[src/rtl/muldiv.sv]
// Iterative 32x32 multiply/divide unit with HI/LO registers.
// One radix-2 step per cycle; results appear on hi/lo only when the operation completes.
module muldiv (
  input  logic        clk,
  input  logic        rst,
  input  logic        start,
  input  logic [1:0]  op,
  input  logic [31:0] a,
  input  logic [31:0] b,
  input  logic        we_hi,
  input  logic        we_lo,
  input  logic [31:0] wdata,
  output logic        busy,
  output logic        done,
  output logic [31:0] hi,
  output logic [31:0] lo
);

  localparam logic [1:0] IDLE = 2'd0;
  localparam logic [1:0] RUN  = 2'd1;
  localparam logic [1:0] FIX  = 2'd2;

  logic [1:0]  state;
  logic [4:0]  count;
  logic        isDiv;
  logic        negA;
  logic        negB;
  logic [31:0] rawA;
  logic [31:0] magB;
  logic [63:0] acc;

  logic        opSigned;
  logic [31:0] absA;
  logic [31:0] absB;
  logic [32:0] mulSum;
  logic [63:0] mulNext;
  logic [32:0] divShift;
  logic        divFits;
  logic [31:0] divRem;
  logic [63:0] divNext;
  logic [31:0] fixHi;
  logic [31:0] fixLo;

  // Operand conditioning: signed ops work on magnitudes, sign restored in FIX.
  always_comb begin
    opSigned = ~op[0];
    absA     = (opSigned && a[31]) ? (~a + 32'd1) : a;
    absB     = (opSigned && b[31]) ? (~b + 32'd1) : b;
  end

  // acc holds {partial product, multiplier} or {remainder, dividend/quotient}.
  always_comb begin
    mulSum   = {1'b0, acc[63:32]} + (acc[0] ? {1'b0, magB} : 33'd0);
    mulNext  = {mulSum, acc[31:1]};
    divShift = {acc[63:32], acc[31]};
    divFits  = (divShift >= {1'b0, magB});
    divRem   = divFits ? 32'(divShift - {1'b0, magB}) : divShift[31:0];
    divNext  = {divRem, acc[30:0], divFits};
  end

  // Sign correction; a zero divisor bypasses it and returns the raw dividend.
  always_comb begin
    fixHi = acc[63:32];
    fixLo = acc[31:0];
    if (isDiv) begin
      if (magB == 32'd0) begin
        fixHi = rawA;
        fixLo = 32'hFFFF_FFFF;
      end else begin
        fixHi = negA ? (~acc[63:32] + 32'd1) : acc[63:32];
        fixLo = (negA ^ negB) ? (~acc[31:0] + 32'd1) : acc[31:0];
      end
    end else if (negA ^ negB) begin
      {fixHi, fixLo} = ~acc + 64'd1;
    end
  end

  always_ff @(posedge clk) begin
    if (rst) begin
      state <= IDLE;
      busy  <= 1'b0;
      done  <= 1'b0;
      hi    <= 32'd0;
      lo    <= 32'd0;
      count <= 5'd0;
      isDiv <= 1'b0;
      negA  <= 1'b0;
      negB  <= 1'b0;
      rawA  <= 32'd0;
      magB  <= 32'd0;
      acc   <= 64'd0;
    end else begin
      done <= 1'b0;
      case (state)
        IDLE: begin
          if (start) begin
            state <= RUN;
            busy  <= 1'b1;
            count <= 5'd0;
            isDiv <= op[1];
            negA  <= opSigned & a[31];
            negB  <= opSigned & b[31];
            rawA  <= a;
            magB  <= absB;
            acc   <= {32'd0, absA};
          end else begin
            if (we_hi) hi <= wdata;
            if (we_lo) lo <= wdata;
          end
        end
        RUN: begin
          acc   <= isDiv ? divNext : mulNext;
          count <= count + 5'd1;
          if (count == 5'd31) state <= FIX;
        end
        FIX: begin
          hi    <= fixHi;
          lo    <= fixLo;
          done  <= 1'b1;
          busy  <= 1'b0;
          state <= IDLE;
        end
        default: begin
          state <= IDLE;
          busy  <= 1'b0;
        end
      endcase
    end
  end

endmodule

[config.mk]
export PLATFORM = ihp-sg13g2
export DESIGN_NAME = muldiv
export DESIGN_NICKNAME = d
export VERILOG_FILES = /design/src/rtl/muldiv.sv
export SDC_FILE = /design/constraint.sdc
export NUM_CORES = 1
export LEC_CHECK = 0
export BUFFER_PORTS_ARGS = -buffer_cell sg13g2_buf_2
export CAP_MARGIN = 5
export CORE_MARGIN = 20
export CORE_UTILIZATION = 35
export CTS_CLUSTER_DIAMETER = 50
export DETAILED_ROUTE_END_ITERATION = 7
export GPL_ROUTABILITY_DRIVEN = 0
export RECOVER_POWER = 50
export SLEW_MARGIN = 30
export SYNTH_ARGS = -nofsm -noshare
export SYNTH_HDL_FRONTEND = slang
export SYNTH_SLANG_ARGS = --single-unit
export TNS_END_PERCENT = 50
[constraint.sdc]
create_clock -name clk -period 3.5 [get_ports clk]
set_clock_uncertainty 0.1 [all_clocks]
set_input_delay 0.875 -clock clk [delete_from_list [all_inputs] [get_ports clk]]
set_output_delay 0.875 -clock clk [all_outputs]
set_load 0.02 [all_outputs]
==> results of run 1 <==
flip-flops by register name, summed over array words and instances, names as in the netlist:
name and cells:
negB 1, magB 32, state 2, acc 64, hi 32, rawA 32
lo 32, done 1, busy 1, isDiv 1, negA 1, count 5
cell type report:
class	count	area, sq um
clock buffers	71	3003
clock inverters	16	125.2
fillers	6210	55930
inverters	107	582.4
multi-input cells	2071	20110
flip-flops and latches	204	9994
tie cells	204	1481
repair buffers	459	3574
worst min-delay path by stage:
stage	slack, ps	depth (start not counted)	endpoint
final	190	2	lo[25]
after global routing	210	2	lo[25]
after CTS	200	2	acc[26]
after detailed placement	190	2	acc[26]
after global placement	190	2	acc[26]
after floorplan	170	2	acc[26]
cells by family (layout without fill, tap and decap cells):
kind of cell / Yosys count / count (layout)
compound gates: 733 / 733
xor+xnor: 231 / 231
buf+inv: 466 / 653
flops: 204 / 204
mux: 30 / 30
other cells: 1 / 204
simple gates: 1077 / 1077
worst max-delay path: stages:
cell and delay [ps]:
buf_1 120, nor4_1 290, nand4_1 250, nor4_1 320, nand4_1 310, nor4_2 220, nand2b_2 100, nor3_2 120
nand3_1 180, nor4_1 210, o21ai_1 90, o21ai_1 100, o21ai_1 60, nor2_1 60
per-layer routing:
metal	share of wire [%]	up-vias	global-route usage [%]
Metal4	4.2	6	0.3211
Metal3	45	454	14.79
Metal2	51	8784	22.08
Metal1	-	9882	-
Metal5	0.055	-	0
placed cells by master, fill, tap and decap left out, types with 27 or more instances in the layout:
cell,instances
nand3_1,50
buf_1,345
xnor2_1,170
nand2_1,337
mux2_1,30
a21o_1,33
tiehi,204
a22oi_1,65
xor2_1,61
buf_16,61
nor3_1,83
buf_2,109
o21ai_1,294
inv_1,110
nor2b_1,43
nand2b_1,62
nor2_1,318
a21oi_1,282
nor4_1,41
a221oi_1,59
or2_1,27
and2_1,36
dfrbpq_1,204
per-stage QoR:
stage | power (mW) | instance area [sq um] | utilization, % | worst slack [ps]
2_1_floorplan | 4.427 | 35150 | - | 452.5
3_3_place_gp | 4.773 | 35890 | 37.86 | 177.2
3_5_place_dp | 4.781 | 35890 | 37.86 | 177.7
4_1_cts | 8.594 | 39010 | 41.16 | 380.7
5_1_grt | 8.864 | 38860 | 41.00 | 4.295
6_report | 8.582 | 38860 | 41.00 | 242.4
power groups by stage:
stage          Clock (mW)  Combinational (mW)  Sequential (mW)
6_report             3.82                1.29             3.48
5_1_grt              3.93                1.44             3.49
4_1_cts              3.83                1.29             3.48
3_5_place_dp            0                1.28             3.50
3_3_place_gp            0                1.27             3.50
2_1_floorplan           0               0.999             3.43
==> impl_metrics.csv, run 1 <==
group,metric,value,unit
placed_design,port_buffers,168,
pwr,pwr-share-comb,15.0,%
cells_and_area,insertedDiodeCount,0,
synthesis,synthCells,2742,
cts,root_buffer,"buf_16",
pwr,ir_drop,5497,uV
placed_design,dpl.cell_count,3045,
cells_and_area,instances_no_fill,3132,
timing,fmax,0.3070,GHz
placed_design,dp_hpwl,71090,um
floorplanning,nWellTaps,0,
cts,cts_resized,0,
synthesis,ys_ff_latch,204,
synthesis,synth-simple-area-share,26.79,%
job,drv_cap,0,
synthesis,yosysSeqAreaShare,29.68,%
cts,clock_sinks,204,
synthesis,yosysTopAreaCell,"dfrbpq_1",
cts,clk_pin_slew,20,ps
grt,grt_pass1_wl,132300,um
synthesis,synth.most_common_cell,"nand2_1",
run_status,status,"completed",
cts,cts_inserted_buffers,51,
setup_path,r2r-start,"acc[0]",
route,drc_errors,0,
timing,setup_tns,0,ps
synthesis,netlist.area_leader.share,29.68,%
cts,post-cts-setup-buffer-count,0,
timing,fin_crit,3258,ps
grt,track_usage,9.112,%
floorplanning,row_count,81,
setup_path,cp-end-kind,"flip-flop",
timing,final-hold-violation-count,0,
pwr,p_seq_share,40.5,%
synthesis,synth-xor-area-share,9.957,%
cts,cts_hold_buf,0,
setup_path,startpoint,"a[0]",
synthesis,ys_types,35,
synthesis,syn_area_per_cell,12.28,sq um
route,route.detailed.wl_per_inst,27.62,um
timing,drv_slew,0,
synthesis,synth-compound-area-share,21.40,%
synthesis,synthesis.area,33680,sq um
floorplanning,ios,169,
synthesis,ys.flop_type,"dfrbpq_1",
route,num_vias,19130,
route,routedLengthmetal2,44150,um
pwr,p_int,6.590,mW
route,drt_wl_total,86500,um
cells_and_area,drive_above_1_share,6.705,%
setup_path,crit_type,"in2reg",
synthesis,synth.area.mux_share,1.616,%
floorplanning,core-area,94790,sq um
floorplanning,die_x,350.2,um
setup_path,worstReg2RegEnd,"hi[15]",
setup_path,worstSetupEndpoint,"acc[31]",
timing,hold_slack,194.7,ps
pwr,p_sw,1.988,mW
synthesis,synth_warnings,1,
route,drt_iter0_markers,1006,
route,ant_nets,0,
cts,worstSkewPairLatency,280,ps
grt,grt_max_degree,9,
timing,slew_headroom,72.27,%
grt,grt_pass1_vias,19340,
timing,grt_setup_unrepaired,"false",
pwr,power-per-cell-area,220.8,nW/um^2
setup_path,crit_path_start_kind,"primary input",
synthesis,synth_area_leaders,"dfrbpq_1, o21ai_1, a21oi_1",
setup_path,crit_fanout,6,
setup_path,regToRegSetupSlack,330,ps
timing,drv_fanout,0,
cts,clockBufferDepth,3,
floorplanning,dieHeight,350.2,um
grt,antenna_found_initial,0,
setup_path,ff2ff_path_depth,12,
floorplanning,start_util,35.53,%
pwr,p_sw_share,23.17,%
cells_and_area,area_growth,15.40,%
setup_path,crit_required,3560,ps
route,drt-vias-per-instance,6.107,
pwr,leakage,3640,nW
floorplanning,die_area,122600,sq um
setup_path,cp.arrival,3320,ps
min_path,hp-start,"lo[25]",
pwr,p_clk_share,44.5,%
timing,worstMarginPinSlew,695.2,ps
grt,grt-ovfl-total,0,
min_path,hp-class,"reg2reg",
timing,period_share,93.08,%
synthesis,synth_comb_area_leader,"simple AND/OR/NAND/NOR gates",
route,metal4_length,3638,um
timing,setup_viol,0,
synthesis,netlist_top_cells_count,"nand2_1, nor2_1, o21ai_1, buf_1, a21oi_1",
cts,cts_tree,"built",
cts,h-tree-depth,3,
route,wl_metal3,38660,um
route,firstDrtPassIters,5,
cells_and_area,finalNetCount,3201,
(Power assumes the default switching activity.)
==> run 2: changes to the inputs <==
CORE_MARGIN = unset   (was 20)
==> run 2 against run 1 <==
Die area is 2.8% lower. Largest cell class unchanged. Cell count decreased by 0.61%. Design area decreased by 1.1%. Wire length rose by 0.73%. Non-clock buffer count shrank 11. Hold slack about the same. Sequential power barely moved. Setup slack better by 20 ps.
==> impl_metrics.csv, run 2 (synthesized netlist as in run 1, its figures left out) <==
group,metric,value,unit
route,route.detailed.wl_per_inst,27.99,um
timing,worstMarginPinSlew,569.8,ps
route,ant_nets,0,
floorplanning,start_util,35.53,%
placed_design,port_buffers,168,
route,routedLengthmetal2,43600,um
cts,cts_hold_buf,0,
min_path,hold_depth,2,
cts,root_buffer,"buf_16",
cts,cts_resized,0,
grt,grt_pass1_wl,131600,um
cts,clk_pin_slew,20,ps
job,drv_cap,0,
pwr,ir_drop,10060,uV
setup_path,ff2ff_path_depth,13,
timing,drv_fanout,0,
setup_path,cp-end-kind,"flip-flop",
timing,setup_tns,0,ps
grt,grt_max_degree,9,
grt,antenna_found_initial,0,
min_path,hp-class,"reg2reg",
cts,clockBufferDepth,3,
cells_and_area,drive_above_1_share,6.232,%
cts,cts_tree,"built",
timing,fin_crit,3237,ps
cells_and_area,largest_register_ff_count,64,
floorplanning,nWellTaps,0,
floorplanning,die_x,345.2,um
setup_path,crit_required,3550,ps
route,drc_errors,0,
floorplanning,dieHeight,345.2,um
grt,track_usage,9.403,%
cells_and_area,area_growth,14.14,%
setup_path,regToRegSetupSlack,420,ps
timing,final.setup.worst_slack,262.9,ps
timing,final-hold-violation-count,0,
floorplanning,ios,169,
placed_design,pre_cts_slack,167.1,ps
pwr,power-per-cell-area,214.6,nW/um^2
setup_path,crit_type,"in2reg",
cts,cts_inserted_buffers,49,
cells_and_area,regMostFlops,"acc",
cts,clock_sinks,204,
run_status,status,"completed",
cts,h-tree-depth,3,
setup_path,crit_path_start_kind,"primary input",
setup_path,cp.arrival,3290,ps
cts,worstSkewPairLatency,280,ps
pwr,leakage,3642,nW
timing,drv_slew,0,
cells_and_area,insertedDiodeCount,0,
route,drt_iter0_markers,1403,
setup_path,crit_fanout,6,
route,drt_wl_total,87130,um
min_path,holdPathEnd,"busy",
route,num_vias,19280,
route,metal4_length,4728,um
timing,period_share,92.49,%
setup_path,r2r-start,"acc[0]",
floorplanning,row_count,81,
timing,setup_viol,0,
floorplanning,die_area,119200,sq um
cts,post-cts-setup-buffer-count,0,
min_path,hp-start,"busy",
route,firstDrtPassIters,5,
grt,grt-ovfl-total,0,
route,drt-vias-per-instance,6.194,
setup_path,worstReg2RegEnd,"hi[2]",
route,wl_metal3,38740,um
cells_and_area,layout_common_cells,"buf_1, nand2_1, nor2_1",
placed_design,dp_hpwl,71270,um
timing,grt_setup_unrepaired,"false",
timing,slew_headroom,77.28,%
cells_and_area,finalNetCount,3188,
timing,hold_slack,194.7,ps
floorplanning,core-area,94790,sq um
pwr,power,8.249,mW
cells_and_area,final_common_cell,"buf_1",
grt,grt_pass1_vias,18960,
timing,fmax,0.3089,GHz
==> run 2: critical path: stages <==
cell and delay [ps]:
buf_1 110, nor4_1 270, nand4_1 350, nor4_2 210
nand4_1 290, nor4_2 240, nand2b_2 110, nor3_2 120
nand3_1 190, nor4_1 200, o21ai_1 100, o21ai_1 110
o21ai_1 60, nor2_1 60
==> run 2: layout make-up <==
| class | instances | area, sq um |
|---|---|---|
| fill | 6276 | 56350 |
| inverter | 107 | 582.4 |
| clock buffer | 64 | 2685 |
| timing repair buffer | 448 | 3460 |
| sequential | 204 | 9994 |
| tie | 204 | 1481 |
| clock inverter | 15 | 121.6 |
| multi-input combinational | 2071 | 20120 |
==> run 2: how the worst max path moves through the flow <==
| stage | slack [ps] | cells past startpoint | endpoint | start |
|---|---|---|---|---|
| 5_1_grt | 90 | 14 | acc[31] | a[0] |
| 4_1_cts | 390 | 13 | hi[2] | acc[0] |
| 2_1_floorplan | 450 | 16 | magB[31] | b[1] |
| 3_3_place_gp | 190 | 14 | acc[31] | a[0] |
| 3_5_place_dp | 170 | 14 | magB[31] | b[0] |
| 6_report | 260 | 14 | acc[31] | a[0] |
==> run 2: where the power goes <==
group | total, mW | internal (mW) | switching (mW)
Clock | 3.48 | 2.47 | 1.00
Combinational | 1.29 | 0.467 | 0.825
Sequential | 3.48 | 3.36 | 0.122
Total | 8.25 | 6.30 | 1.95
==> run 2: metal layers <==
layer	vias to the layer above	share of wire [%]	GRT usage [%]
Metal1	9854	-	-
Metal3	596	44	15.17
Metal5	-	0.070	0
Metal4	5	5.4	0.2692
Metal2	8828	50	22.87
==> run 2: stage by stage <==
| stage | std cells | area, sq um | util (%) |
|---|---|---|---|
| floorplan | 2945 | 35150 | - |
| global placement | 3034 | 35770 | 37.74 |
| detailed placement | 3034 | 35770 | 37.74 |
| CTS | 3113 | 38580 | 40.70 |
| global route | 3113 | 38440 | 40.55 |
| finish | 3113 | 38440 | 40.55 |
==> run 3: changes to the inputs <==
CAP_MARGIN = unset   (was 5)
MAX_ROUTING_LAYER = Metal4   (was unset)
SLEW_MARGIN = 20   (was 30)
==> run 3 against run 2 <==
Hold slack improved by 4.0 ps. Core utilization unchanged. Design area unchanged. Die area unchanged. First-iteration DRC count decreased by 3.1%. Clock power is essentially flat. Sequential share of layout area unchanged. Wire length increased by 0.11%. Global-route usage is 3.5 points higher. Sequential power hardly changed. Total power about the same. Largest cell class unchanged.
==> impl_metrics.csv, run 3 (synthesized netlist as in run 1, its figures left out) <==
group,metric,value,unit
cells_and_area,area_growth,14.14,%
setup_path,cp-end-kind,"flip-flop",
setup_path,slowest_stage,"nand4_1",
cts,cts_hold_buf,0,
setup_path,crit_type,"in2reg",
route,drt_wl_total,87230,um
timing,worstMarginPinSlew,557.4,ps
placed_design,port_buffers,168,
cts,worstSkewPairLatency,280,ps
timing,grt_setup_unrepaired,"false",
cells_and_area,drive_above_1_share,6.232,%
floorplanning,die_x,345.2,um
floorplanning,core-area,94790,sq um
cts,clock_sinks,204,
route,ant_nets,0,
pwr,power-per-cell-area,214.6,nW/um^2
cells_and_area,layout_common_cells,"buf_1, nand2_1, nor2_1",
setup_path,worst_path_most_repeated_cell,"o21ai_1",
timing,drv_slew,0,
route,firstDrtPassIters,5,
pwr,ir_drop,10120,uV
grt,grt-ovfl-total,0,
route,metal4_length,4807,um
route,routedLengthmetal2,43670,um
route,drc_errors,0,
route,drt_iter0_markers,1359,
timing,fmax,0.3089,GHz
grt,grt_pass1_vias,19080,
timing,setup_tns,0,ps
placed_design,pre_cts_slack,167.1,ps
cts,clockBufferDepth,3,
timing,drv_fanout,0,
cts,clk_pin_slew,20,ps
floorplanning,row_count,81,
grt,grt_pass1_wl,131900,um
setup_path,crit_fanout,6,
cts,root_buffer,"buf_16",
job,drv_cap,0,
cells_and_area,insertedDiodeCount,0,
timing,setup_viol,0,
cells_and_area,largest_register_ff_count,64,
timing,period_share,92.48,%
setup_path,path_cells,"buf_1 > nor4_1 > nand4_1 > nor4_2 > nand4_1 > nor4_2 > nand2b_2 > nor3_2 > nand3_1 > nor4_1 > o21ai_1 > o21ai_1 > o21ai_1 > nor2_1",
cells_and_area,finalNetCount,3188,
timing,final.setup.worst_slack,263.2,ps
grt,track_usage,12.95,%
cells_and_area,utilization,40.55,%
floorplanning,die_area,119200,sq um
timing,fin_crit,3237,ps
pwr,leakage,3642,nW
cts,cts_tree,"built",
cells_and_area,regMostFlops,"acc",
cts,cts_inserted_buffers,49,
grt,grt_max_degree,9,
timing,final-hold-violation-count,0,
timing,slew_headroom,77.77,%
setup_path,crit_path_start_kind,"primary input",
route,wl_metal3,38750,um
cells_and_area,final_common_cell,"buf_1",
cts,post-cts-setup-buffer-count,0,
floorplanning,dieHeight,345.2,um
setup_path,cp.arrival,3290,ps
route,route.detailed.wl_per_inst,28.02,um
route,drt-vias-per-instance,6.196,
run_status,status,"completed",
floorplanning,start_util,35.53,%
floorplanning,nWellTaps,0,
route,maxUsedRoutingLayer,"Metal4",
cts,cts_resized,0,
min_path,hp-class,"reg2reg",
setup_path,crit_required,3550,ps
placed_design,dp_hpwl,71270,um
grt,antenna_found_initial,0,
floorplanning,ios,169,
cts,h-tree-depth,3,
setup_path,max_stage_delay,350,ps
route,num_vias,19290,
## run 3: cell counts in the layout (fill, tap and decap cells not counted)
No cell type changed its count.
## run 3: final cells by class
type | instances | area [sq um]
flip-flops and latches | 204 | 9994
fillers | 6276 | 56350
tie cells | 204 | 1481
multi-input cells | 2071 | 20120
clock buffers | 64 | 2685
repair buffers | 448 | 3460
inverters | 107 | 582.4
clock inverters | 15 | 121.6
## run 3: per-stage QoR
stage	power, mW	hold slack (ps)	cell area, sq um	instances
2_1_floorplan	4.427	172.1	35150	2945
3_3_place_gp	4.775	185.2	35770	3034
3_5_place_dp	4.785	177.8	35770	3034
4_1_cts	8.259	188.5	38580	3113
5_1_grt	8.535	209.9	38440	3113
6_report	8.248	198.7	38440	3113
## run 3: path summary, 6_finish.rpt
kind	from	endpoint	slack, ps	depth (start not counted)
worst max-delay path	a[0]	acc[31]	260	14
worst min-delay path	busy	busy	200	2
worst max register to register	magB[1]	acc[60]	390	13
worst min register to register	busy	busy	200	2
## run 3: critical path, delay by kind of cell
family | cells | cell delay [ps]
AO/OA/AOI/OAI | 3 | 260
buffers and inverters | 1 | 110
AND/OR/NAND/NOR | 10 | 2040
## run 3: routing by layer
metal	vias to the layer above	GRT usage, %
Metal1	9863	-
Metal2	8848	22.70
Metal3	577	15.16
Metal4	0	0.4533
Metal5	-	-
## run 3: power by group
part	internal [mW]	total, mW	switching, mW
clock network	2.47	3.47	0.998
registers	3.36	3.48	0.124
logic	0.467	1.29	0.824
total	6.30	8.25	1.95
